This run uses the IHP SG13G2 PDK with a modified .lib file. The gates' delay, capacitance and power values were changed, so the results differ from those of the original IHP SG13G2. The other PDK files (.lef, .gds, wire RC) are unchanged.

==> config.mk <==
export PLATFORM = ihp-sg13g2
export DESIGN_NAME = mpls_egress_demux
export DESIGN_NICKNAME = d
export VERILOG_FILES = /design/src/rtl/mpls_egress_demux.sv
export SDC_FILE = /design/constraint.sdc
export NUM_CORES = 1
export LEC_CHECK = 0
export BUFFER_PORTS_ARGS = -buffer_cell sg13g2_buf_2
export CORE_AREA = 18 18 459 462
export DETAILED_ROUTE_END_ITERATION = 10
export DIE_AREA = 0 0 477 480
export LIB_FILES = /design/modified/sg13g2_stdcell_typ_1p20V_25C.lib
export PLACE_DENSITY = 0.59
export SLEW_MARGIN = 20
export SYNTH_ARGS = -nofsm -noshare
export SYNTH_HDL_FRONTEND = slang
export SYNTH_SLANG_ARGS = --single-unit
==> constraint.sdc <==
create_clock -name clk -period 2.1 [get_ports clk]
set_input_delay 0.42 -clock clk [delete_from_list [all_inputs] [get_ports clk]]
set_output_delay 0.42 -clock clk [all_outputs]
set_load 0.005 [all_outputs]
==> src/rtl/mpls_egress_demux.sv <==
// Egress demultiplexer: steers whole packets from the converged egress bus to
// one of NUM_EGR_PHYS_PORTS AXIS outputs, dropping packets to bad/disabled ports.
module mpls_egress_demux #(
    parameter int NUM_EGR_PHYS_PORTS = 4,
    parameter int DATA_BYTES         = 64,
    parameter int USER_WIDTH         = 8,
    parameter int ID_WIDTH           = 8,
    parameter int DEST_WIDTH         = 8,
    parameter int PORT_INDEX_WIDTH   = (NUM_EGR_PHYS_PORTS > 1) ? $clog2(NUM_EGR_PHYS_PORTS) : 1
) (
    input  logic                          clk,
    input  logic                          aresetn,

    input  logic                          converged_egr_bus_tvalid,
    output logic                          converged_egr_bus_tready,
    input  logic [DATA_BYTES*8-1:0]       converged_egr_bus_tdata,
    input  logic [DATA_BYTES-1:0]         converged_egr_bus_tkeep,
    input  logic [DATA_BYTES-1:0]         converged_egr_bus_tstrb,
    input  logic                          converged_egr_bus_tlast,
    input  logic [ID_WIDTH-1:0]           converged_egr_bus_tid,
    input  logic [DEST_WIDTH-1:0]         converged_egr_bus_tdest,
    input  logic [USER_WIDTH-1:0]         converged_egr_bus_tuser,

    output logic [NUM_EGR_PHYS_PORTS-1:0] egr_phys_ports_tvalid,
    input  logic [NUM_EGR_PHYS_PORTS-1:0] egr_phys_ports_tready,
    output logic [DATA_BYTES*8-1:0]       egr_phys_ports_tdata,
    output logic [DATA_BYTES-1:0]         egr_phys_ports_tkeep,
    output logic [DATA_BYTES-1:0]         egr_phys_ports_tstrb,
    output logic                          egr_phys_ports_tlast,
    output logic [ID_WIDTH-1:0]           egr_phys_ports_tid,
    output logic [DEST_WIDTH-1:0]         egr_phys_ports_tdest,
    output logic [USER_WIDTH-1:0]         egr_phys_ports_tuser,

    input  logic [NUM_EGR_PHYS_PORTS-1:0] egr_port_enable,
    output logic                          drop_pulse,
    output logic [31:0]                   drop_pkt_cnt,
    output logic [31:0]                   fwd_pkt_cnt
);

    localparam int PAD_PORTS = 1 << PORT_INDEX_WIDTH;
    localparam logic [PORT_INDEX_WIDTH:0] NUM_PORTS_W = (PORT_INDEX_WIDTH+1)'(NUM_EGR_PHYS_PORTS);

    typedef enum logic [1:0] {
        ST_IDLE = 2'd0,
        ST_FWD  = 2'd1,
        ST_DROP = 2'd2
    } state_t;

    state_t                      state_r;
    state_t                      state_next_s;

    logic                        out_valid_r;
    logic [PORT_INDEX_WIDTH-1:0] out_sel_r;
    logic [DATA_BYTES*8-1:0]     out_tdata_r;
    logic [DATA_BYTES-1:0]       out_tkeep_r;
    logic [DATA_BYTES-1:0]       out_tstrb_r;
    logic                        out_tlast_r;
    logic [ID_WIDTH-1:0]         out_tid_r;
    logic [DEST_WIDTH-1:0]       out_tdest_r;
    logic [31:0]                 drop_cnt_r;
    logic [31:0]                 fwd_cnt_r;

    logic [PORT_INDEX_WIDTH-1:0] idx_s;
    logic [PAD_PORTS-1:0]        en_pad_s;
    logic [PAD_PORTS-1:0]        rdy_pad_s;
    logic                        idx_ok_s;
    logic                        out_ready_s;
    logic                        in_ready_s;
    logic                        accept_s;
    logic                        load_s;
    logic                        drop_sop_s;
    logic                        fwd_last_s;
    logic [PORT_INDEX_WIDTH-1:0] load_sel_s;
    logic                        unused_s;

    assign unused_s = ^converged_egr_bus_tuser;

    // Zero-extend the per-port vectors so any index value is a safe lookup.
    always_comb begin
        en_pad_s                         = '0;
        rdy_pad_s                        = '0;
        en_pad_s[NUM_EGR_PHYS_PORTS-1:0]  = egr_port_enable;
        rdy_pad_s[NUM_EGR_PHYS_PORTS-1:0] = egr_phys_ports_tready;
    end

    assign idx_s       = converged_egr_bus_tuser[PORT_INDEX_WIDTH-1:0];
    assign idx_ok_s    = ({1'b0, idx_s} < NUM_PORTS_W) && en_pad_s[idx_s];
    assign out_ready_s = !out_valid_r || rdy_pad_s[out_sel_r];

    // Packet FSM next-state and per-beat control decode.
    always_comb begin
        state_next_s = state_r;
        load_s       = 1'b0;
        drop_sop_s   = 1'b0;
        fwd_last_s   = 1'b0;
        in_ready_s   = (state_r == ST_DROP) ? 1'b1 : out_ready_s;
        accept_s     = converged_egr_bus_tvalid && in_ready_s;
        load_sel_s   = (state_r == ST_IDLE) ? idx_s : out_sel_r;
        case (state_r)
            ST_IDLE: begin
                if (accept_s && idx_ok_s) begin
                    load_s       = 1'b1;
                    fwd_last_s   = converged_egr_bus_tlast;
                    state_next_s = converged_egr_bus_tlast ? ST_IDLE : ST_FWD;
                end else if (accept_s) begin
                    drop_sop_s   = 1'b1;
                    state_next_s = converged_egr_bus_tlast ? ST_IDLE : ST_DROP;
                end else begin
                    state_next_s = ST_IDLE;
                end
            end
            ST_FWD: begin
                if (accept_s) begin
                    load_s       = 1'b1;
                    fwd_last_s   = converged_egr_bus_tlast;
                    state_next_s = converged_egr_bus_tlast ? ST_IDLE : ST_FWD;
                end else begin
                    state_next_s = ST_FWD;
                end
            end
            ST_DROP: begin
                if (accept_s && converged_egr_bus_tlast) begin
                    state_next_s = ST_IDLE;
                end else begin
                    state_next_s = ST_DROP;
                end
            end
            default: begin
                state_next_s = ST_IDLE;
            end
        endcase
    end

    // FSM state register.
    always_ff @(posedge clk or negedge aresetn) begin
        if (!aresetn) begin
            state_r <= ST_IDLE;
        end else begin
            state_r <= state_next_s;
        end
    end

    // Shared single-stage output register; loading and draining may coincide.
    always_ff @(posedge clk or negedge aresetn) begin
        if (!aresetn) begin
            out_valid_r <= 1'b0;
            out_sel_r   <= '0;
            out_tdata_r <= '0;
            out_tkeep_r <= '0;
            out_tstrb_r <= '0;
            out_tlast_r <= 1'b0;
            out_tid_r   <= '0;
            out_tdest_r <= '0;
        end else if (load_s) begin
            out_valid_r <= 1'b1;
            out_sel_r   <= load_sel_s;
            out_tdata_r <= converged_egr_bus_tdata;
            out_tkeep_r <= converged_egr_bus_tkeep;
            out_tstrb_r <= converged_egr_bus_tstrb;
            out_tlast_r <= converged_egr_bus_tlast;
            out_tid_r   <= converged_egr_bus_tid;
            out_tdest_r <= converged_egr_bus_tdest;
        end else if (out_valid_r && rdy_pad_s[out_sel_r]) begin
            out_valid_r <= 1'b0;
        end
    end

    // Saturating drop and forward packet counters.
    always_ff @(posedge clk or negedge aresetn) begin
        if (!aresetn) begin
            drop_cnt_r <= 32'd0;
            fwd_cnt_r  <= 32'd0;
        end else begin
            if (drop_sop_s && (drop_cnt_r != 32'hFFFF_FFFF)) begin
                drop_cnt_r <= drop_cnt_r + 32'd1;
            end
            if (fwd_last_s && (fwd_cnt_r != 32'hFFFF_FFFF)) begin
                fwd_cnt_r <= fwd_cnt_r + 32'd1;
            end
        end
    end

    // Only the latched port sees tvalid; payload fans out to every port.
    always_comb begin
        egr_phys_ports_tvalid = '0;
        for (int i = 0; i < NUM_EGR_PHYS_PORTS; i++) begin
            egr_phys_ports_tvalid[i] = out_valid_r && (out_sel_r == PORT_INDEX_WIDTH'(i));
        end
    end

    assign converged_egr_bus_tready = in_ready_s;
    assign egr_phys_ports_tdata     = out_tdata_r;
    assign egr_phys_ports_tkeep     = out_tkeep_r;
    assign egr_phys_ports_tstrb     = out_tstrb_r;
    assign egr_phys_ports_tlast     = out_tlast_r;
    assign egr_phys_ports_tid       = out_tid_r;
    assign egr_phys_ports_tdest     = out_tdest_r;
    assign egr_phys_ports_tuser     = '0;
    assign drop_pulse               = drop_sop_s;
    assign drop_pkt_cnt             = drop_cnt_r;
    assign fwd_pkt_cnt              = fwd_cnt_r;

endmodule

==> ihp-sg13g2_excerpts/config.mk <==
# From ihp-sg13g2/config.mk (excerpt)
# The design's config.mk overrides what is set with ?=.
export DONT_USE_CELLS += \
sg13g2_lgcp_1 \
sg13g2_sighold \
sg13g2_slgcp_1 \
sg13g2_dfrbp_2
export IO_PLACER_V ?= Metal2
export IO_PLACER_H ?= Metal3
export CORE_MARGIN ?= 17.5
export PLACE_DENSITY ?= 0.65
export MIN_ROUTING_LAYER    ?= Metal2
export MAX_ROUTING_LAYER    ?= Metal5
==> ihp-sg13g2_excerpts/tech.lef <==
# From ihp-sg13g2/lef/sg13g2_tech.lef (excerpt)
LAYER Metal1
  TYPE ROUTING ;
  DIRECTION HORIZONTAL ;
  PITCH 0.42 ;
  WIDTH 0.16 ;
END Metal1
LAYER Metal2
  TYPE ROUTING ;
  DIRECTION VERTICAL ;
  PITCH 0.48 ;
  WIDTH 0.20 ;
END Metal2
LAYER Metal3
  TYPE ROUTING ;
  DIRECTION HORIZONTAL ;
  PITCH 0.42 ;
  WIDTH 0.20 ;
END Metal3
LAYER Metal4
  TYPE ROUTING ;
  DIRECTION VERTICAL ;
  PITCH 0.48 ;
  WIDTH 0.20 ;
END Metal4
LAYER Metal5
  TYPE ROUTING ;
  DIRECTION HORIZONTAL ;
  PITCH 0.42 ;
  WIDTH 0.20 ;
END Metal5
# From ihp-sg13g2/lef/sg13g2_stdcell.lef (excerpt)
SITE CoreSite
  CLASS CORE ;
  SIZE 0.48 BY 3.78 ;
END CoreSite
==> ihp-sg13g2_excerpts/setRC.tcl <==
# From ihp-sg13g2/setRC.tcl (excerpt)
# Resistance in kohm and capacitance in pF, per um of wire. Final timing uses extracted values instead.
set_layer_rc -layer Metal2 -resistance 2.53519E-03 -capacitance 1.69121E-04
set_layer_rc -layer Metal3 -resistance 1.54329E-03 -capacitance 1.82832E-04
set_layer_rc -layer Metal4 -resistance 6.31424E-04 -capacitance 1.66454E-04
set_layer_rc -layer Metal5 -resistance 6.84051E-04 -capacitance 8.57431E-05
set_wire_rc -signal -resistance 2.07259E-03 -capacitance 1.73072E-04
set_wire_rc -clock -resistance 2.48603E-03 -capacitance 1.44812E-04
==> ihp-sg13g2_excerpts/modified/cells.lib <==
/* modified .lib: these are not the original PDK's values */
/* An excerpt, not the whole library; the values are the modified ones that the flow read. Cells:
   for some kinds of gate, the type with the most total area after synthesis of run 1. Some cells of
   the worst setup path after synthesis of run 1 are included. Some of that path's arcs have their
   delay table, with only the index points near the path's slews and loads. Of an arc's conditions,
   only those that set its delay on the path are kept. Further tables are examples, with their first
   few index points only. Other cells, attributes and tables are omitted. */
/* /design/modified/sg13g2_stdcell_typ_1p20V_25C.lib (modified) */
library (sg13g2_stdcell_typ_1p20V_25C) {
  delay_model : table_lookup;
  capacitive_load_unit (1,pf);
  leakage_power_unit : "1pW";
  time_unit : "1ns";
  voltage_unit : "1V";
  input_threshold_pct_fall : 50;
  input_threshold_pct_rise : 50;
  nom_voltage : 1.2;
  output_threshold_pct_fall : 50;
  output_threshold_pct_rise : 50;
  slew_lower_threshold_pct_fall : 20;
  slew_lower_threshold_pct_rise : 20;
  slew_upper_threshold_pct_fall : 80;
  slew_upper_threshold_pct_rise : 80;
  power_lut_template (POWER_7x7ds1) {
    variable_1 : input_transition_time;
    variable_2 : total_output_net_capacitance;
  }
  lu_table_template (TIMING_DELAY_7x7ds1) {
    variable_1 : input_net_transition;
    variable_2 : total_output_net_capacitance;
  }
  power_lut_template (passive_POWER_7x1ds1) {
    variable_1 : input_transition_time;
  }
  cell (sg13g2_a21o_1) {
    area : 12.7008;
    cell_leakage_power : 183.623;
    pin (X) {
      direction : "output";
      function : "((A1*A2)+B1)";
      max_capacitance : 0.3;
      timing () {
        related_pin : "A1";
        timing_sense : positive_unate;
        timing_type : combinational;
        cell_rise (TIMING_DELAY_7x7ds1) {
          index_1 ("0.0186, 0.0966");
          index_2 ("0.001, 0.0234, 0.039");
          values ( \
            "0.111461, 0.209015, 0.269753", \
            "0.160967, 0.258693, 0.319402" \
          );
        }
      }
    }
    pin (A1) {
      direction : "input";
      capacitance : 0.00241865;
      rise_capacitance : 0.00241188;
      fall_capacitance : 0.00242542;
    }
    pin (A2) {
      direction : "input";
      capacitance : 0.00249853;
      rise_capacitance : 0.00253774;
      fall_capacitance : 0.00245932;
    }
    pin (B1) {
      direction : "input";
      capacitance : 0.00234215;
      rise_capacitance : 0.0023994;
      fall_capacitance : 0.00228491;
    }
  }
  cell (sg13g2_and2_1) {
    area : 9.072;
    cell_leakage_power : 89.4465;
    pin (X) {
      direction : "output";
      function : "(A*B)";
      max_capacitance : 0.3;
      timing () {
        related_pin : "A";
        timing_sense : positive_unate;
        timing_type : combinational;
        cell_rise (TIMING_DELAY_7x7ds1) {
          index_1 ("0.0186, 0.0966, 0.174");
          index_2 ("0.001, 0.0234");
          values ( \
            "0.104087, 0.212079", \
            "0.154625, 0.264145", \
            "0.187789, 0.298606" \
          );
        }
      }
    }
    pin (A) {
      direction : "input";
      capacitance : 0.00244086;
      rise_capacitance : 0.0024426;
      fall_capacitance : 0.00243911;
    }
    pin (B) {
      direction : "input";
      capacitance : 0.00243468;
      rise_capacitance : 0.00248592;
      fall_capacitance : 0.00238343;
    }
  }
  cell (sg13g2_buf_1) {
    area : 7.2576;
    pin (X) {
      direction : "output";
      function : "A";
      max_capacitance : 0.3;
      timing () {
        related_pin : "A";
        timing_sense : positive_unate;
        timing_type : combinational;
        cell_fall (TIMING_DELAY_7x7ds1) {
          index_1 ("0.0186, 0.0966, 0.174");
          index_2 ("0.001, 0.0234");
          values ( \
            "0.0526983, 0.107891", \
            "0.0854813, 0.142136", \
            "0.105421, 0.163464" \
          );
        }
      }
    }
    pin (A) {
      direction : "input";
      capacitance : 0.00194652;
      rise_capacitance : 0.00197175;
      fall_capacitance : 0.00192128;
    }
  }
  cell (sg13g2_buf_4) {
    area : 14.5152;
    cell_leakage_power : 401.451;
    pin (X) {
      direction : "output";
      function : "A";
      max_capacitance : 1.2;
      timing () {
        related_pin : "A";
        timing_sense : positive_unate;
        timing_type : combinational;
        cell_fall (TIMING_DELAY_7x7ds1) {
          index_1 ("0.0186, 0.0966, 0.174");
          index_2 ("0.001, 0.0936, 0.156");
          values ( \
            "0.0624446, 0.126646, 0.162059", \
            "0.0998451, 0.165055, 0.200625", \
            "0.124525, 0.191821, 0.227359" \
          );
        }
      }
      internal_power () {
        related_pin : "A";
        rise_power (POWER_7x7ds1) {
          index_1 ("0.0186, 0.0966, 0.174");
          index_2 ("0.001, 0.0936");
          values ( \
            "0.0247551, 0.0271991", \
            "0.0243925, 0.0260969", \
            "0.0247733, 0.0257483" \
          );
        }
      }
    }
    pin (A) {
      direction : "input";
      capacitance : 0.00318385;
      rise_capacitance : 0.00331891;
      fall_capacitance : 0.00304879;
    }
  }
  cell (sg13g2_dfrbpq_1) {
    area : 48.9888;
    cell_leakage_power : 546.252;
    pin (Q) {
      direction : "output";
      function : "IQ";
      max_capacitance : 0.3;
      timing () {
        related_pin : "CLK";
        timing_sense : non_unate;
        timing_type : rising_edge;
        cell_rise (TIMING_DELAY_7x7ds1) {
          index_1 ("0.0186, 0.0966");
          index_2 ("0.001, 0.0234, 0.039");
          values ( \
            "0.278235, 0.39437, 0.471472", \
            "0.345112, 0.46227, 0.539579" \
          );
        }
      }
    }
    pin (CLK) {
      direction : "input";
      capacitance : 0.0026035;
      rise_capacitance : 0.00279119;
      fall_capacitance : 0.00238453;
      internal_power () {
        rise_power (passive_POWER_7x1ds1) {
          index_1 ("0.0186, 0.0966");
          values ( \
            "0.00983165, 0.00948784" \
          );
        }
      }
    }
    pin (D) {
      direction : "input";
      capacitance : 0.00133444;
      rise_capacitance : 0.00132496;
      fall_capacitance : 0.00134394;
    }
    pin (RESET_B) {
      direction : "input";
      capacitance : 0.00478146;
      rise_capacitance : 0.00479079;
      fall_capacitance : 0.00477368;
    }
    ff (IQ,IQN) {
      clear : "RESET_B'";
      clocked_on : "CLK";
      next_state : "D";
    }
  }
  cell (sg13g2_inv_1) {
    area : 5.4432;
    cell_leakage_power : 47.8824;
    pin (Y) {
      direction : "output";
      function : "!(A)";
      max_capacitance : 0.3;
      timing () {
        related_pin : "A";
        timing_sense : negative_unate;
        timing_type : combinational;
        cell_rise (TIMING_DELAY_7x7ds1) {
          index_1 ("0.0186, 0.0966");
          index_2 ("0.001, 0.0234");
          values ( \
            "0.0287906, 0.118856", \
            "0.0557668, 0.178331" \
          );
        }
      }
    }
    pin (A) {
      direction : "input";
      capacitance : 0.00235131;
      rise_capacitance : 0.00239374;
      fall_capacitance : 0.00230888;
    }
  }
  cell (sg13g2_mux2_1) {
    area : 18.144;
    cell_leakage_power : 253.729;
    pin (X) {
      direction : "output";
      function : "(!S*A0)+(S*A1)";
      max_capacitance : 0.3;
      timing () {
        related_pin : "S";
        timing_sense : negative_unate;
        timing_type : combinational;
        when : "(A0 * !A1)";
        cell_rise (TIMING_DELAY_7x7ds1) {
          index_1 ("0.0186, 0.0966, 0.174");
          index_2 ("0.001, 0.0234");
          values ( \
            "0.180277, 0.288294", \
            "0.232226, 0.340406", \
            "0.264534, 0.372673" \
          );
        }
      }
      internal_power () {
        related_pin : "S";
        rise_power (POWER_7x7ds1) {
          index_1 ("0.0186, 0.0966");
          index_2 ("0.001, 0.0234");
          values ( \
            "0.0121629, 0.0126729", \
            "0.0120405, 0.0125246" \
          );
        }
      }
    }
    pin (A0) {
      direction : "input";
      capacitance : 0.00236347;
      rise_capacitance : 0.00239956;
      fall_capacitance : 0.00232737;
    }
    pin (A1) {
      direction : "input";
      capacitance : 0.00245192;
      rise_capacitance : 0.00248787;
      fall_capacitance : 0.00241597;
    }
    pin (S) {
      direction : "input";
      capacitance : 0.00429276;
      rise_capacitance : 0.0043321;
      fall_capacitance : 0.00425343;
    }
  }
  cell (sg13g2_nand3_1) {
    area : 9.072;
    cell_leakage_power : 57.542;
    pin (Y) {
      direction : "output";
      function : "!(A*B*C)";
      max_capacitance : 0.3;
    }
    pin (A) {
      direction : "input";
      capacitance : 0.00302376;
      rise_capacitance : 0.00306153;
      fall_capacitance : 0.00298599;
    }
    pin (B) {
      direction : "input";
      capacitance : 0.00315996;
      rise_capacitance : 0.00327066;
      fall_capacitance : 0.00304927;
    }
    pin (C) {
      direction : "input";
      capacitance : 0.00312813;
      rise_capacitance : 0.00325526;
      fall_capacitance : 0.00300099;
    }
  }
  cell (sg13g2_nand4_1) {
    area : 10.8864;
    pin (Y) {
      direction : "output";
      function : "!(A*B*C*D)";
      max_capacitance : 0.3;
      timing () {
        related_pin : "C";
        timing_sense : negative_unate;
        timing_type : combinational;
        cell_fall (TIMING_DELAY_7x7ds1) {
          index_1 ("0.0186, 0.0966, 0.174");
          index_2 ("0.001, 0.0234");
          values ( \
            "0.101363, 0.329106", \
            "0.134195, 0.367491", \
            "0.157137, 0.400858" \
          );
        }
      }
    }
    pin (A) {
      direction : "input";
      capacitance : 0.00301458;
      rise_capacitance : 0.00304759;
      fall_capacitance : 0.00298156;
    }
    pin (B) {
      direction : "input";
      capacitance : 0.00316086;
      rise_capacitance : 0.00326233;
      fall_capacitance : 0.00305937;
    }
    pin (C) {
      direction : "input";
      capacitance : 0.00318052;
      rise_capacitance : 0.00329534;
      fall_capacitance : 0.00306571;
    }
    pin (D) {
      direction : "input";
      capacitance : 0.00314931;
      rise_capacitance : 0.00327733;
      fall_capacitance : 0.00302129;
    }
  }
  cell (sg13g2_nor3_1) {
    area : 9.072;
    pin (Y) {
      direction : "output";
      function : "!(A+B+C)";
      max_capacitance : 0.3;
      timing () {
        related_pin : "C";
        timing_sense : negative_unate;
        timing_type : combinational;
        cell_fall (TIMING_DELAY_7x7ds1) {
          index_1 ("0.0186, 0.0966, 0.174");
          index_2 ("0.001, 0.0234");
          values ( \
            "0.0408076, 0.125355", \
            "0.081094, 0.204248", \
            "0.102276, 0.262976" \
          );
        }
      }
    }
    pin (A) {
      direction : "input";
      capacitance : 0.0021378;
      rise_capacitance : 0.00210879;
      fall_capacitance : 0.00216679;
    }
    pin (B) {
      direction : "input";
      capacitance : 0.0021458;
      rise_capacitance : 0.00213898;
      fall_capacitance : 0.00215263;
    }
    pin (C) {
      direction : "input";
      capacitance : 0.00205812;
      rise_capacitance : 0.00211309;
      fall_capacitance : 0.00200315;
    }
  }
  cell (sg13g2_nor4_2) {
    area : 21.7728;
    cell_leakage_power : 175.591;
    pin (Y) {
      direction : "output";
      function : "!(A+B+C+D)";
      max_capacitance : 0.6;
    }
    pin (A) {
      direction : "input";
      capacitance : 0.0040888;
      rise_capacitance : 0.00404157;
      fall_capacitance : 0.00413603;
    }
    pin (B) {
      direction : "input";
      capacitance : 0.00405918;
      rise_capacitance : 0.00404687;
      fall_capacitance : 0.00407149;
    }
    pin (C) {
      direction : "input";
      capacitance : 0.00402716;
      rise_capacitance : 0.00404711;
      fall_capacitance : 0.00400722;
    }
    pin (D) {
      direction : "input";
      capacitance : 0.00392912;
      rise_capacitance : 0.00406026;
      fall_capacitance : 0.00379797;
    }
  }
  cell (sg13g2_o21ai_1) {
    area : 9.072;
    cell_leakage_power : 101.312;
    pin (Y) {
      direction : "output";
      function : "!((A1+A2)*B1)";
      max_capacitance : 0.3;
      timing () {
        related_pin : "A1";
        timing_sense : negative_unate;
        timing_type : combinational;
        cell_rise (TIMING_DELAY_7x7ds1) {
          index_1 ("0.0186, 0.0966, 0.174");
          index_2 ("0.001, 0.0234");
          values ( \
            "0.078873, 0.26388", \
            "0.112511, 0.302118", \
            "0.134383, 0.334843" \
          );
        }
      }
    }
    pin (A1) {
      direction : "input";
      capacitance : 0.00350641;
      rise_capacitance : 0.00360275;
      fall_capacitance : 0.00341008;
    }
    pin (A2) {
      direction : "input";
      capacitance : 0.00347422;
      rise_capacitance : 0.00366864;
      fall_capacitance : 0.00327981;
    }
    pin (B1) {
      direction : "input";
      capacitance : 0.00333802;
      rise_capacitance : 0.0034316;
      fall_capacitance : 0.00324443;
    }
  }
  cell (sg13g2_or2_1) {
    area : 9.072;
    cell_leakage_power : 101.108;
    pin (X) {
      direction : "output";
      function : "(A+B)";
      max_capacitance : 0.3;
    }
    pin (A) {
      direction : "input";
      capacitance : 0.0017775;
      rise_capacitance : 0.0017707;
      fall_capacitance : 0.0017843;
    }
    pin (B) {
      direction : "input";
      capacitance : 0.00165393;
      rise_capacitance : 0.00169125;
      fall_capacitance : 0.00161659;
    }
  }
  cell (sg13g2_or3_2) {
    area : 14.5152;
    pin (X) {
      direction : "output";
      function : "(A+B+C)";
      max_capacitance : 0.6;
      timing () {
        related_pin : "B";
        timing_sense : positive_unate;
        timing_type : combinational;
        cell_fall (TIMING_DELAY_7x7ds1) {
          index_1 ("0.0186, 0.0966");
          index_2 ("0.001, 0.0468");
          values ( \
            "0.20606, 0.321559", \
            "0.242507, 0.358422" \
          );
        }
      }
    }
    pin (A) {
      direction : "input";
      capacitance : 0.0018617;
      rise_capacitance : 0.00186767;
      fall_capacitance : 0.00185572;
    }
    pin (B) {
      direction : "input";
      capacitance : 0.00181551;
      rise_capacitance : 0.00184056;
      fall_capacitance : 0.00179046;
    }
    pin (C) {
      direction : "input";
      capacitance : 0.00172563;
      rise_capacitance : 0.0017964;
      fall_capacitance : 0.00165486;
    }
  }
  cell (sg13g2_tielo) {
    area : 7.2576;
    cell_leakage_power : 42.229;
    pin (L_LO) {
      direction : "output";
      function : "0";
    }
  }
  cell (sg13g2_xnor2_1) {
    area : 14.5152;
    cell_leakage_power : 140.232;
    pin (Y) {
      direction : "output";
      function : "!(A^B)";
      max_capacitance : 0.3;
      timing () {
        related_pin : "B";
        timing_sense : positive_unate;
        timing_type : combinational;
        when : "A";
        cell_fall (TIMING_DELAY_7x7ds1) {
          index_1 ("0.0186, 0.0966, 0.174");
          index_2 ("0.001, 0.0234, 0.039");
          values ( \
            "0.120859, 0.274159, 0.381044", \
            "0.174649, 0.332003, 0.439258", \
            "0.209577, 0.368874, 0.476092" \
          );
        }
      }
    }
    pin (A) {
      direction : "input";
      capacitance : 0.00489096;
      rise_capacitance : 0.00491983;
      fall_capacitance : 0.00486208;
    }
    pin (B) {
      direction : "input";
      capacitance : 0.00442683;
      rise_capacitance : 0.00444536;
      fall_capacitance : 0.0044083;
    }
  }
}
The following results are with the modified .lib, not the original.
== Word-level counts from Yosys, hierarchy flattened ==
Index checks and enable logic that the tools add are counted.

* Output and inout bits: 735
* Flip-flop bits (word level): 726
* Input bits: 676
* Word-level logic and storage cells: 60

* Add/subtract/negate cells: 2
* Equality and inequality tests: 7
* Mux-type cells: 22
* Magnitude comparators: 2
* Reduce and logical (&&, ||, !) cells: 16

{| class="wikitable"
|+ Operators with widths
! cell !! number
|-
| 32-bit by 1-bit adder with 32-bit output (second input constant) || 2
|-
| 32-bit != test (second input constant) || 2
|-
| 1-bit 2-to-1 mux || 13
|-
| 1-bit logical AND || 10
|-
| 2-bit 2-to-1 mux || 4
|-
| 2-bit == test (second input constant) || 3
|-
| 2-bit by 3-bit < comparator with 1-bit output (second input constant) || 2
|-
| 2-bit one-hot mux with 3 select lines || 1
|-
| 1-bit binary-select mux with 2-bit select || 2
|-
| 2-bit by 1-bit == test with 1-bit output (second input constant) || 2
|-
| 2-bit logical NOT || 2
|-
| 1-bit one-hot mux with 2 select lines || 2
|-
| 2-bit AND reduction || 1
|-
| 2-bit nonzero test || 1
|-
| 1-bit logical NOT || 1
|-
| 1-bit logical OR || 1
|}

== Logic depth before layout (Yosys ltp) ==
Gate-level depths: netlist of run 1.

* Depth in word-level cells: 9
* Depth in mapped cells: 11
* Gate-level depth less buffers: 6

== Worst setup path after synthesis of run 1 ==
OpenSTA, ideal clock, no wires.

* Path kind: input to register
* Start point: in converged_egr_bus_tuser[1]
* End point: reg fwd_cnt_r[19], in the netlist fwd_pkt_cnt[19]
* Stages on the path: 10
* Library setup time: 0.238 ns
* Arrival: 1.857 ns
* Data required time: 1.862 ns
* Path buffers: 4
* Setup slack: 0.005 ns
* Cell sequence: buf_1 mux2_1 nor3_1 or3_2 buf_4 nor4_2 buf_1 buf_4 nand4_1 xnor2_1

* Word-level cells in the longest chain between the ends: 6

{| class="wikitable"
|+ Ends and longest elaborated chain
! element !! line !! text
|-
| start: declaration || 22 || <nowiki>input logic [USER_WIDTH-1:0] converged_egr_bus_tuser,</nowiki>
|-
| 1-bit binary-select mux with 2-bit select || 87 || <nowiki>assign idx_ok_s = ({1'b0, idx_s} < NUM_PORTS_W) && en_pad_s[idx_s];</nowiki>
|-
| 1-bit 2-to-1 mux (not written as such) || 87 ||
|-
| 1-bit logical AND || 101 || <nowiki>if (accept_s && idx_ok_s) begin</nowiki>
|-
| 1-bit 2-to-1 mux || 101 ||
|-
| 1-bit one-hot mux with 2 select lines || 99 || <nowiki>case (state_r)</nowiki>
|-
| 1-bit logical AND || 177 || <nowiki>if (fwd_last_s && (fwd_cnt_r != 32'hFFFF_FFFF)) begin</nowiki>
|-
| end signal: assignment || 178 || <nowiki>fwd_cnt_r <= fwd_cnt_r + 32'd1;</nowiki>
|-
| end: declaration || 61 || <nowiki>logic [31:0] fwd_cnt_r;</nowiki>
|}

Every way passes these cells. The select of a mux whose other input is x is not followed.
A chain may end at the register's enable or synchronous reset.

== Final worst setup path of run 1 ==
* Start point: reg out_sel_r[1]
* End point: reg drop_cnt_r[12], in the netlist drop_pkt_cnt[12]

* Word-level cells in the longest chain between the ends: 9
* Elaborated cells on any way between the ends: 10
* Classes of those cells: mux (6); reduce/logical (4)

{| class="wikitable"
|+ Ends and longest elaborated chain
! element !! line !! text
|-
| start: declaration || 53 || <nowiki>logic [PORT_INDEX_WIDTH-1:0] out_sel_r;</nowiki>
|-
| start signal: assignment || 156 || <nowiki>out_sel_r <= load_sel_s;</nowiki>
|-
| 1-bit binary-select mux with 2-bit select (*) || 88 || <nowiki>assign out_ready_s = !out_valid_r || rdy_pad_s[out_sel_r];</nowiki>
|-
| 1-bit 2-to-1 mux (not written as such) (*) || 88 ||
|-
| 1-bit logical OR (*) || 88 ||
|-
| 1-bit 2-to-1 mux (*) || 96 || <nowiki>in_ready_s = (state_r == ST_DROP) ? 1'b1 : out_ready_s;</nowiki>
|-
| 1-bit logical AND (*) || 97 || <nowiki>accept_s = converged_egr_bus_tvalid && in_ready_s;</nowiki>
|-
| 1-bit 2-to-1 mux or 1-bit logical AND (tied branches) || 105, 101 ||
|-
| 1-bit 2-to-1 mux (*) || 101 ||
|-
| 1-bit 2-to-1 mux (*) || 99 ||
|-
| 1-bit logical AND (*) || 174 || <nowiki>if (drop_sop_s && (drop_cnt_r != 32'hFFFF_FFFF)) begin</nowiki>
|-
| end signal: assignment || 175 || <nowiki>drop_cnt_r <= drop_cnt_r + 32'd1;</nowiki>
|-
| end: declaration || 60 || <nowiki>logic [31:0] drop_cnt_r;</nowiki>
|}

Mark *: on every way between the ends. The rest lies on a longest branch, timed or not. The select of a mux whose other input is x is not followed.

== Cells and area after synthesis of run 1, for the excerpt's cell types ==
{| class="wikitable"
|+ Cells by type
! library cell !! number !! total area (sq um)
|-
| dfrbpq_1 || 726 || 35565.9
|-
| mux2_1 || 664 || 12047.6
|-
| buf_4 || 56 || 812.9
|-
| xnor2_1 || 47 || 682.2
|-
| nand3_1 || 30 || 272.2
|-
| nand4_1 || 25 || 272.2
|-
| buf_1 || 34 || 246.8
|-
| and2_1 || 19 || 172.4
|-
| nor4_2 || 4 || 87.1
|-
| nor3_1 || 8 || 72.6
|-
| inv_1 || 10 || 54.4
|-
| o21ai_1 || 4 || 36.3
|-
| or2_1 || 4 || 36.3
|-
| a21o_1 || 2 || 25.4
|-
| or3_2 || 1 || 14.5
|-
| tielo || 1 || 7.3
|-
| other types (20) || 129 || 1377.1
|-
| all cells || 1764 || 51782.9
|}

== Worst setup path after synthesis of run 1, arc by arc ==
OpenSTA, ideal clock, no wires.

* Path kind: input to register
* Arrival at the input port: 0.4200 ns

{| class="wikitable"
|+ Arcs
! library cell !! arc !! edge in and out !! input slew (ns) !! output load (pF) !! arc delay (ns)
|-
| buf_1 || A -> X || fall -> fall || 0.0000 || 0.0150 || 0.0793
|-
| mux2_1 || S -> X || fall -> rise || 0.0551 || 0.0021 || 0.2099
|-
| nor3_1 || C -> Y || rise -> fall || 0.0434 || 0.0018 || 0.0570
|-
| or3_2 || B -> X || fall -> fall || 0.0543 || 0.0030 || 0.2279
|-
| buf_4 || A -> X || fall -> fall || 0.0521 || 0.0152 || 0.0885
|-
| nor4_2 || B -> Y || fall -> rise || 0.0278 || 0.0020 || 0.1971
|-
| buf_1 || A -> X || rise -> rise || 0.1503 || 0.0089 || 0.1210
|-
| buf_4 || A -> X || rise -> rise || 0.0502 || 0.0329 || 0.1140
|-
| nand4_1 || C -> Y || rise -> fall || 0.0504 || 0.0044 || 0.1498
|-
| xnor2_1 || B -> Y || fall -> fall || 0.1312 || 0.0013 || 0.1927
|}

* Arrival: 1.8571 ns
* Data required time: 1.8624 ns
* Setup slack: 0.0053 ns

The following results are with the modified .lib, not the original.
==> results of run 1 <==
-- sequential cells by signal, summed over array words and instances, names as in the netlist, 2 cells and up --
register	flops
egr_phys_ports_tdata	512
egr_phys_ports_tstrb	64
drop_pkt_cnt	32
egr_phys_ports_tid	8
state_r	2
fwd_pkt_cnt	32
egr_phys_ports_tkeep	64
out_sel_r	2
egr_phys_ports_tdest	8
-- what timing repair did --
item                                    in CTS  in global routing
setup buffers                               16                 30
resized for setup                           21                118
hold buffers                                 0                  0
endpoints found under the setup margin     678                541
pin swaps                                    8                 38
-- worst max-delay path, cell delays in order, from the launching register on --
cell and delay, ns:
dfrbpq_2 0.33, mux2_1 0.23, or2_1 0.14, buf_2 0.10, nand4_1 0.18, buf_2 0.14
buf_8 0.08, nor3_2 0.19, buf_2 0.15, nand4_1 0.17, xnor2_1 0.21
-- area by class of cell --
cell class / count / area (um2) / area share [%]
multi-input combinational: 887 / 14600 / 20.2
sequential: 726 / 35600 / 49.3
timing repair buffer: 1839 / 16700 / 23.2
clock buffer: 114 / 5170 / 7.16
inverter: 10 / 59.9 / 0.0829
clock inverter: 3 / 18.1 / 0.0251
tie: 8 / 58.1 / 0.0804
antenna: 1 / 5.44 / 0.00754
-- per-stage QoR --
step	worst slack, ns	hold WS [ns]
finish	-0.0420	0.355
global route	-0.167	0.246
CTS	0.0000810	0.243
detailed placement	-1.12	0.495
global placement	-1.12	0.502
floorplan	0.00532	0.441
-- metal layers --
metal,share of wire (%),track usage (%),vias to the layer above
Metal1,-,-,10400
Metal5,0,0,-
Metal3,51,19.0,219
Metal2,48,21.9,10200
Metal4,0.94,0.0821,0
-- cells in the final DEF (no fill, tap or decap), types with 2 or more instances in the layout --
cell type and instances:
nor2_2 4, buf_1 264, nand4_1 25, dfrbpq_2 7, xor2_1 7, nand2_2 5, buf_8 22, and3_1 4
tielo 8, nor4_2 4, and2_1 19, a22oi_1 2, nor2b_2 2, inv_1 11, and4_1 5, nor2b_1 2
mux2_1 664, o21ai_1 4, nor3_2 7, nand3_1 30, nor2_1 5, a21o_1 2, nand2b_1 5, buf_4 20
or2_1 4, buf_16 117, xnor2_1 47, nor3_1 4, nand2_1 26, nand3b_1 2, dfrbpq_1 719, buf_2 1530
or4_1 2
-- how the worst max path moves through the flow --
stage                                    start                         to  slack, ns  cells past startpoint
floorplan           converged_egr_bus_tuser[1]            fwd_pkt_cnt[19]      0.005                     10
global placement    converged_egr_bus_tuser[1]  egr_phys_ports_tdata[479]      -1.12                     10
detailed placement  converged_egr_bus_tuser[1]  egr_phys_ports_tdata[496]      -1.12                     10
CTS                               out_sel_r[1]            fwd_pkt_cnt[17]    0.00008                     10
global route                      out_sel_r[1]                 drop_pulse      -0.17                      8
finish                            out_sel_r[1]           drop_pkt_cnt[12]      -0.04                     10
-- Yosys cell counts, drive strengths merged --
library cell	n	share of area [%]
a21o	2	0.049
a21oi	1	0.018
a221oi	1	0.028
a22oi	2	0.042
and2	19	0.33
and3	5	0.12
and4	5	0.14
buf	140	3.1
dfrbpq	726	69
inv	10	0.11
mux2	664	23
mux4	1	0.074
nand2	31	0.45
nand2b	5	0.088
nand3	30	0.53
nand3b	2	0.049
nand4	25	0.53
nor2	9	0.13
nor2b	4	0.077
nor3	11	0.23
nor4	5	0.19
o21ai	4	0.070
or2	4	0.070
or3	1	0.028
or4	2	0.056
tielo	1	0.014
xnor2	47	1.3
xor2	7	0.20
-- cells by family after synthesis --
family          after synthesis  synth area share (%)
compound gates               10                 0.207
xor+xnor                     54                  1.51
buf+inv                     150                  3.22
flops                       726                  68.7
mux                         665                  23.3
other cells                   1                0.0140
simple gates                158                  3.02
-- power groups by stage --
stage	Sequential (mW)	Clock [mW]	Combinational (mW)
after CTS	27.0	14.9	17.9
after floorplan	26.4	0	8.03
final	27.0	14.8	18.2
after detailed placement	27.1	0	17.8
after global routing	27.6	15.4	19.2
after global placement	27.1	0	17.8
==> flow_summary.ini, run 1 <==
[finish]
fin_area_um2 = 72200
drive_gt1_share_pct = 48.0
nets = 4257
fill_cells = 11900
area.growth.synth_to_final_pct = 39.5
fin_cells = 3588
utilization_pct = 37.1

[placed_design]
globalplace.congestion = 0.679
placed_cells = 3430
place_hpwl_mm = 164
placed_area_um2 = 66000
port_buffers = 1396

[routing]
metal2Wirelength_mm = 90.5
final_antenna_net_count = 0
wl_metal4_mm = 1.77
first_pass_iters = 5
routed_wl_mm = 189
vias_per_cell = 5.81
drt_iter0_drc = 1087
wl_metal3_mm = 96.5
wl_per_cell_um = 52.6
remaining_drc_errors = 0
num_vias = 20900

[yosys]
syn_area_per_cell_um2 = 29.4
synthCells = 1764
ys.warnings.count = 1
synth_seq_cells = 726
syn-cell-area_um2 = 51800
ys_types = 36
synth_seq_area_share_pct = 68.7

[die]
die_h_um = 480
initial_core_util_pct = 26.6
coreArea_um2 = 195000
rows = 117
die_x_um = 477
num_io_pins = 1411
taps = 0
dieArea_um2 = 229000

[sta]
drv_slew = 0
finalHoldViolCount = 0
fin_crit_sh_pct = 102
finalSetupViolations = 2
worst-slew-pin-transition_ns = 0.366
slew-limit-headroom_pct = 85.4
fmax_mhz = 467
finalClockSkew_ns = 0.0130
finalSetupTns_ns = -0.0458
finalCriticalPeriod_ns = 2.14
setup_ws_ns = -0.0420
drv_fanout = 1
grt_setup_unrepaired = yes

[setup_path]
required_ns = 2.21
regToRegStartpoint = out_sel_r[1]
worstReg2RegEnd = drop_pkt_cnt[12]
critPathKind = register to register
reg2reg_depth = 10
critPathMaxFanout = 3
crit_path_start_kind = register
arrival_ns = 2.25
r2r_setup_slack_ns = -0.04
end_kind = register

[clock_tree]
ctsHtreeMaxLevel = 4
cts_root_buffer = buf_16
clockBufferDepth = 3
clkTransAtPathRegs_ns = 0.02
cts_tree = done
cts_made_buffers = 109
worstSkewPairLatency_ns = 0.34
clock_sinks = 726

[grt]
antenna_found_initial = 1
grt_pass1_wl_mm = 241
overflow = 0
track_usage_pct = 10.2
grt_pass1_vias = 22700
grt_max_degree = 17

[hold_path]
hp-class = input pin to register
whs_endpoint = egr_phys_ports_tkeep[53]
hold_depth = 2
min_from = converged_egr_bus_tkeep[53]

[power]
irDropWorstVdd_mv = 14.8
p_leak_nw = 6420
clkPwrFrac_pct = 24.7
power.density_nw_per_um2 = 831
netSwitchingPower_mw = 12.6
p_comb_share_pct = 30.3
p_int_mw = 47.4
totalPowerFinal_mw = 60.0
swShare_pct = 21.1
seqPwrFrac_pct = 45.0

[flow_run]
drv_cap = 0

[run_status]
violations = max-fanout violations, negative setup slack
status = finished with violations
Power figures use the tool's default switching activity.
==> inputs of run 2 (changes only) <==
==> constraint.sdc (replaced) <==
create_clock -name clk -period 1.95 [get_ports clk]
set_input_delay 0.39 -clock clk [delete_from_list [all_inputs] [get_ports clk]]
set_output_delay 0.39 -clock clk [all_outputs]
set_load 0.005 [all_outputs]
The following results are with the modified .lib, not the original.
==> flow_summary.ini, run 2 (synthesis results as in run 1) <==
[setup_path]
endpoint = drop_pkt_cnt[11]
critPathKind = register to register
critPathMaxFanout = 3
path_cells = mux2_1, or2_1, buf_2, nand4_1, buf_2, buf_1, buf_8, buf_1, nor3_2, buf_2, buf_1, nand3_1, xnor2_1
worstReg2RegEnd = drop_pkt_cnt[11]
regToRegStartpoint = out_sel_r[1]
r2r_setup_slack_ns = -0.17
required_ns = 2.05
reg2reg_depth = 13
crit_path_start_kind = register
cpPeakStageDelay_ns = 0.31
crit_start = out_sel_r[1]
end_kind = register
slowest_stage = dfrbpq_1
arrival_ns = 2.22

[finish]
fill_cells = 11300
area.growth.synth_to_final_pct = 53.5
multiInputGateArea_um2 = 14600
largest_register_ffs = 512
layout_commonest_cell = buf_2
layout_common_cells = buf_2, dfrbpq_1, mux2_1
seq_area_um2 = 35600
fin_cells = 3710
drive_gt1_share_pct = 49.6
nets = 4381

[sta]
finalHoldViolCount = 0
fin_hold_ws_ns = 0.336
setup_ws_ns = -0.171
fin_crit_sh_pct = 109
worst-slew-pin-transition_ns = 0.335
drv_slew = 0
finalSetupViolations = 602
finalClockSkew_ns = 0.0123
slew-limit-headroom_pct = 86.7
drv_fanout = 1
grt_setup_unrepaired = yes
fmax_mhz = 471
finalCriticalPeriod_ns = 2.12

[clock_tree]
ctsHtreeMaxLevel = 4
cts_tree = done
clock_sinks = 726
cts_hold_buf = 0
cts_made_buffers = 108
cts_root_buffer = buf_16
clkTransAtPathRegs_ns = 0.02
worstSkewPairLatency_ns = 0.34
clockBufferDepth = 3

[die]
die_x_um = 477
coreArea_um2 = 195000
taps = 0
initial_core_util_pct = 26.6
dieArea_um2 = 229000
num_io_pins = 1411
rows = 117
die_h_um = 480

[grt]
antenna_found_initial = 0
grt_pass1_wl_mm = 241
overflow = 0
grt_pass1_vias = 24000
grt_max_degree = 17
track_usage_pct = 9.99

[routing]
wl_metal4_mm = 1.89
wl_metal3_mm = 88.3
dr.max_layer_used = Metal4
final_antenna_net_count = 0
vias_per_cell = 5.83
routed_wl_mm = 185
drt_iter0_drc = 1202
first_pass_iters = 5
wl_per_cell_um = 49.8
num_vias = 21600
remaining_drc_errors = 0
metal2Wirelength_mm = 94.5

[placed_design]
place_hpwl_mm = 157
port_buffers = 1396
placed_cells = 3478
globalplace.congestion = 0.677

[hold_path]
hold_depth = 2
hp-class = input pin to register

[run_status]
violations = max-fanout violations, negative setup slack
status = finished with violations

[flow_run]
drv_cap = 0

[power]
irDropWorstVdd_mv = 12.8
p_leak_nw = 6390
power.density_nw_per_um2 = 896
==> run 2: critical path, delay by kind of cell, from the launching register on <==
kind / cells / cell delay [ns]
buf+inv: 7 / 0.65
simple gates: 4 / 0.54
flops: 1 / 0.31
mux: 1 / 0.22
xor+xnor: 1 / 0.18
==> run 2: worst min path at each step <==
stage                                     startpoint                       to  slack [ns]
after floorplan                           state_r[1]               state_r[0]        0.44
after global placement                    state_r[1]               state_r[0]        0.50
after detailed placement             fwd_pkt_cnt[21]          fwd_pkt_cnt[21]        0.51
after CTS                 converged_egr_bus_tdata[9]  egr_phys_ports_tdata[9]        0.22
after global routing      converged_egr_bus_tdata[7]  egr_phys_ports_tdata[7]        0.20
final                     converged_egr_bus_tdata[7]  egr_phys_ports_tdata[7]        0.34
==> run 2: through the flow <==
| step | utilization, % | TNS [ns] | total power, mW | setup WS (ns) | area, um2 |
|---|---|---|---|---|---|
| 6_report | 40.8 | -33.31 | 71.2 | -0.171 | 79500 |
| 5_1_grt | 40.8 | -140.40 | 73.4 | -0.331 | 79500 |
| 4_1_cts | 40.7 | -70.25 | 71.1 | -0.250 | 79300 |
| 3_5_place_dp | 34.1 | -313.07 | 48.2 | -0.750 | 66400 |
| 3_3_place_gp | 34.0 | -312.77 | 48.1 | -0.564 | 66300 |
| 2_1_floorplan | - | -1.16 | 37.8 | -0.0320 | 52500 |
==> run 2: timing repair <==
item                       4_1_cts  5_1_grt
setup endpoints to repair      720      723
gates resized for setup        650       17
pin swaps                       43       23
setup buffers                  109       15
==> run 2: area by class of cell <==
cell class	instances	area share (%)
diodes	1	0.00685
clock buffers	113	6.45
clock inverters	1	0.00913
inverters	10	0.0845
multi-input cells	887	18.4
flip-flops and latches	726	44.8
tie cells	8	0.0731
repair buffers	1964	30.2
==> run 2: power by group <==
part	switching [mW]	internal [mW]	total, mW
combinational	7.41	18.9	26.3
clock	4.23	11.6	15.8
sequential	2.65	26.4	29.1
==> run 2: metal layers <==
metal	GRT usage (%)	vias to the layer above
Metal5	0	-
Metal4	0.0784	0
Metal3	17.4	225
Metal2	23.0	10700
Metal1	-	10700
==> inputs of run 3 (changes only) <==
--- a/config.mk
+++ b/config.mk
@@ -10,7 +10,7 @@
 export DETAILED_ROUTE_END_ITERATION = 10
 export DIE_AREA = 0 0 477 480
 export LIB_FILES = /design/modified/sg13g2_stdcell_typ_1p20V_25C.lib
-export PLACE_DENSITY = 0.59
+export SETUP_SLACK_MARGIN = 0.2
 export SLEW_MARGIN = 20
 export SYNTH_ARGS = -nofsm -noshare
 export SYNTH_HDL_FRONTEND = slang
The following results are with the modified .lib, not the original.
==> flow_summary.ini, run 3 (synthesis results as in run 1) <==
[run_status]
status = finished with violations
violations = max-fanout violations, negative setup slack

[sta]
grt_setup_unrepaired = yes
worst-slew-pin-transition_ns = 0.294
drv_fanout = 1
setup_ws_ns = -0.206
drv_slew = 0
finalHoldViolCount = 0
finalClockSkew_ns = 0.00835
finalCriticalPeriod_ns = 2.16
finalSetupViolations = 705
fmax_mhz = 464
fin_crit_sh_pct = 111
finalSetupTns_ns = -70.81
slew-limit-headroom_pct = 88.3

[power]
irDropWorstVdd_mv = 15.5
power.density_nw_per_um2 = 909
p_leak_nw = 6380
totalPowerFinal_mw = 74.0

[clock_tree]
clkTransAtPathRegs_ns = 0.02
cts_made_buffers = 109
cts_hold_buf = 0
cts_tree = done
clockBufferDepth = 3
clock_sinks = 726
cts_root_buffer = buf_16
ctsHtreeMaxLevel = 4
worstSkewPairLatency_ns = 0.35

[setup_path]
crit_top_cell = buf_8
slowest_stage = dfrbpq_2
cpPeakStageDelay_ns = 0.32
end_kind = register
arrival_ns = 2.25
cp_top_family = simple AND/OR/NAND/NOR gates
critPathKind = register to register
required_ns = 2.05
crit_path_start_kind = register
path_cells = mux2_1, or2_1, nand2_2, buf_2, buf_8, nor4_2, buf_4, buf_8, nand4_1, xnor2_1
critPathMaxFanout = 6
critical_path_buf_inv_count = 4

[finish]
largest_register_ffs = 512
nets = 4422
diodes = 0
layout_common_cells = buf_2, dfrbpq_1, mux2_1
drive_gt1_share_pct = 49.6
area.growth.synth_to_final_pct = 57.3
layout_commonest_cell = buf_2

[die]
coreArea_um2 = 195000
num_io_pins = 1411
taps = 0
initial_core_util_pct = 26.6
die_h_um = 480
rows = 117
die_x_um = 477
dieArea_um2 = 229000

[placed_design]
globalplace.congestion = 0.693
place_hpwl_mm = 172
port_buffers = 1396

[routing]
num_vias = 22300
final_antenna_net_count = 0
first_pass_iters = 5
remaining_drc_errors = 0
wl_per_cell_um = 54.5
routed_wl_mm = 204
drt_iter0_drc = 1375
vias_per_cell = 5.94

[hold_path]
hp-class = input pin to register

[grt]
track_usage_pct = 11.0
grt_pass1_vias = 24000
grt_max_degree = 17
grt_pass1_wl_mm = 262
overflow = 0
antenna_found_initial = 19

[flow_run]
drv_cap = 0
run 3: cell types whose count changed in the layout (fill, tap and decap cells not counted), moves of 2 or more:
| cell | before | now |
|---|---|---|
| buf_16 | 262 | 321 |
| buf_2 | 1449 | 1444 |
| buf_8 | 85 | 52 |
| buf_4 | 6 | 2 |
| buf_1 | 275 | 298 |
| inv_2 | 1 | 3 |
run 3: path summary, 6_finish.rpt:
check | end | slack [ns] | depth (start not counted) | start
min | egr_phys_ports_tstrb[57] | 0.33 | 2 | converged_egr_bus_tstrb[57]
min reg2reg | state_r[0] | 0.52 | 2 | state_r[1]
max reg2reg | fwd_pkt_cnt[16] | -0.21 | 10 | out_sel_r[1]
min in group asynchronous | egr_phys_ports_tdata[308] | 0.62 | 1 | aresetn
max | fwd_pkt_cnt[16] | -0.21 | 10 | out_sel_r[1]
max in group asynchronous | egr_phys_ports_tdata[0] | 0.46 | 5 | aresetn
run 3: area by class of cell:
type / instances / area [um2]
Clock inverter: 4 / 32.7
Tie cell: 8 / 58.1
Clock buffer: 113 / 5130
Sequential cell: 726 / 35600
Fill cell: 11100 / 113000
Timing Repair Buffer: 2004 / 26000
Multi-Input combinational cell: 887 / 14600
Inverter: 10 / 67.1
run 3: timing repair:
| item | 4_1_cts | 5_1_grt |
|---|---|---|
| setup buffers | 91 | 49 |
| gates cloned | 0 | 0 |
| setup endpoints to repair | 726 | 730 |
| pin swaps | 41 | 22 |
| gates resized for setup | 653 | 115 |
run 3: through the flow:
stage	util (%)	area, um2	setup slack, ns	hold slack [ns]	cells
finish	41.8	81500	-0.206	0.325	3752
floorplan	-	52500	-0.0320	0.441	1771
CTS	40.8	79600	-0.204	0.177	3703
detailed placement	34.1	66500	-0.834	0.516	3495
global placement	34.1	66500	-0.824	0.502	3493
global route	41.8	81500	-0.351	0.152	3752
run 3: power by group:
| group | switching (mW) | internal (mW) |
|---|---|---|
| sequential | 2.74 | 26.4 |
| clock | 4.33 | 11.6 |
| combinational | 8.45 | 20.5 |
run 3: metal layers:
metal   track usage, %  routed length [um]  vias to the layer above
Metal5               0                 306                        -
Metal4           0.288                4140                       40
Metal3            19.0               96200                      362
Metal2            25.5              104000                    11100
Metal1               -                   -                    10800
run 3: worst reg2reg max path, delay by kind of cell, from the launching register on:
| family | cells | stage delay (ns) |
|---|---|---|
| buf+inv | 4 | 0.47 |
| xor+xnor | 1 | 0.23 |
| flops | 1 | 0.32 |
| mux | 1 | 0.22 |
| simple gates | 4 | 0.68 |
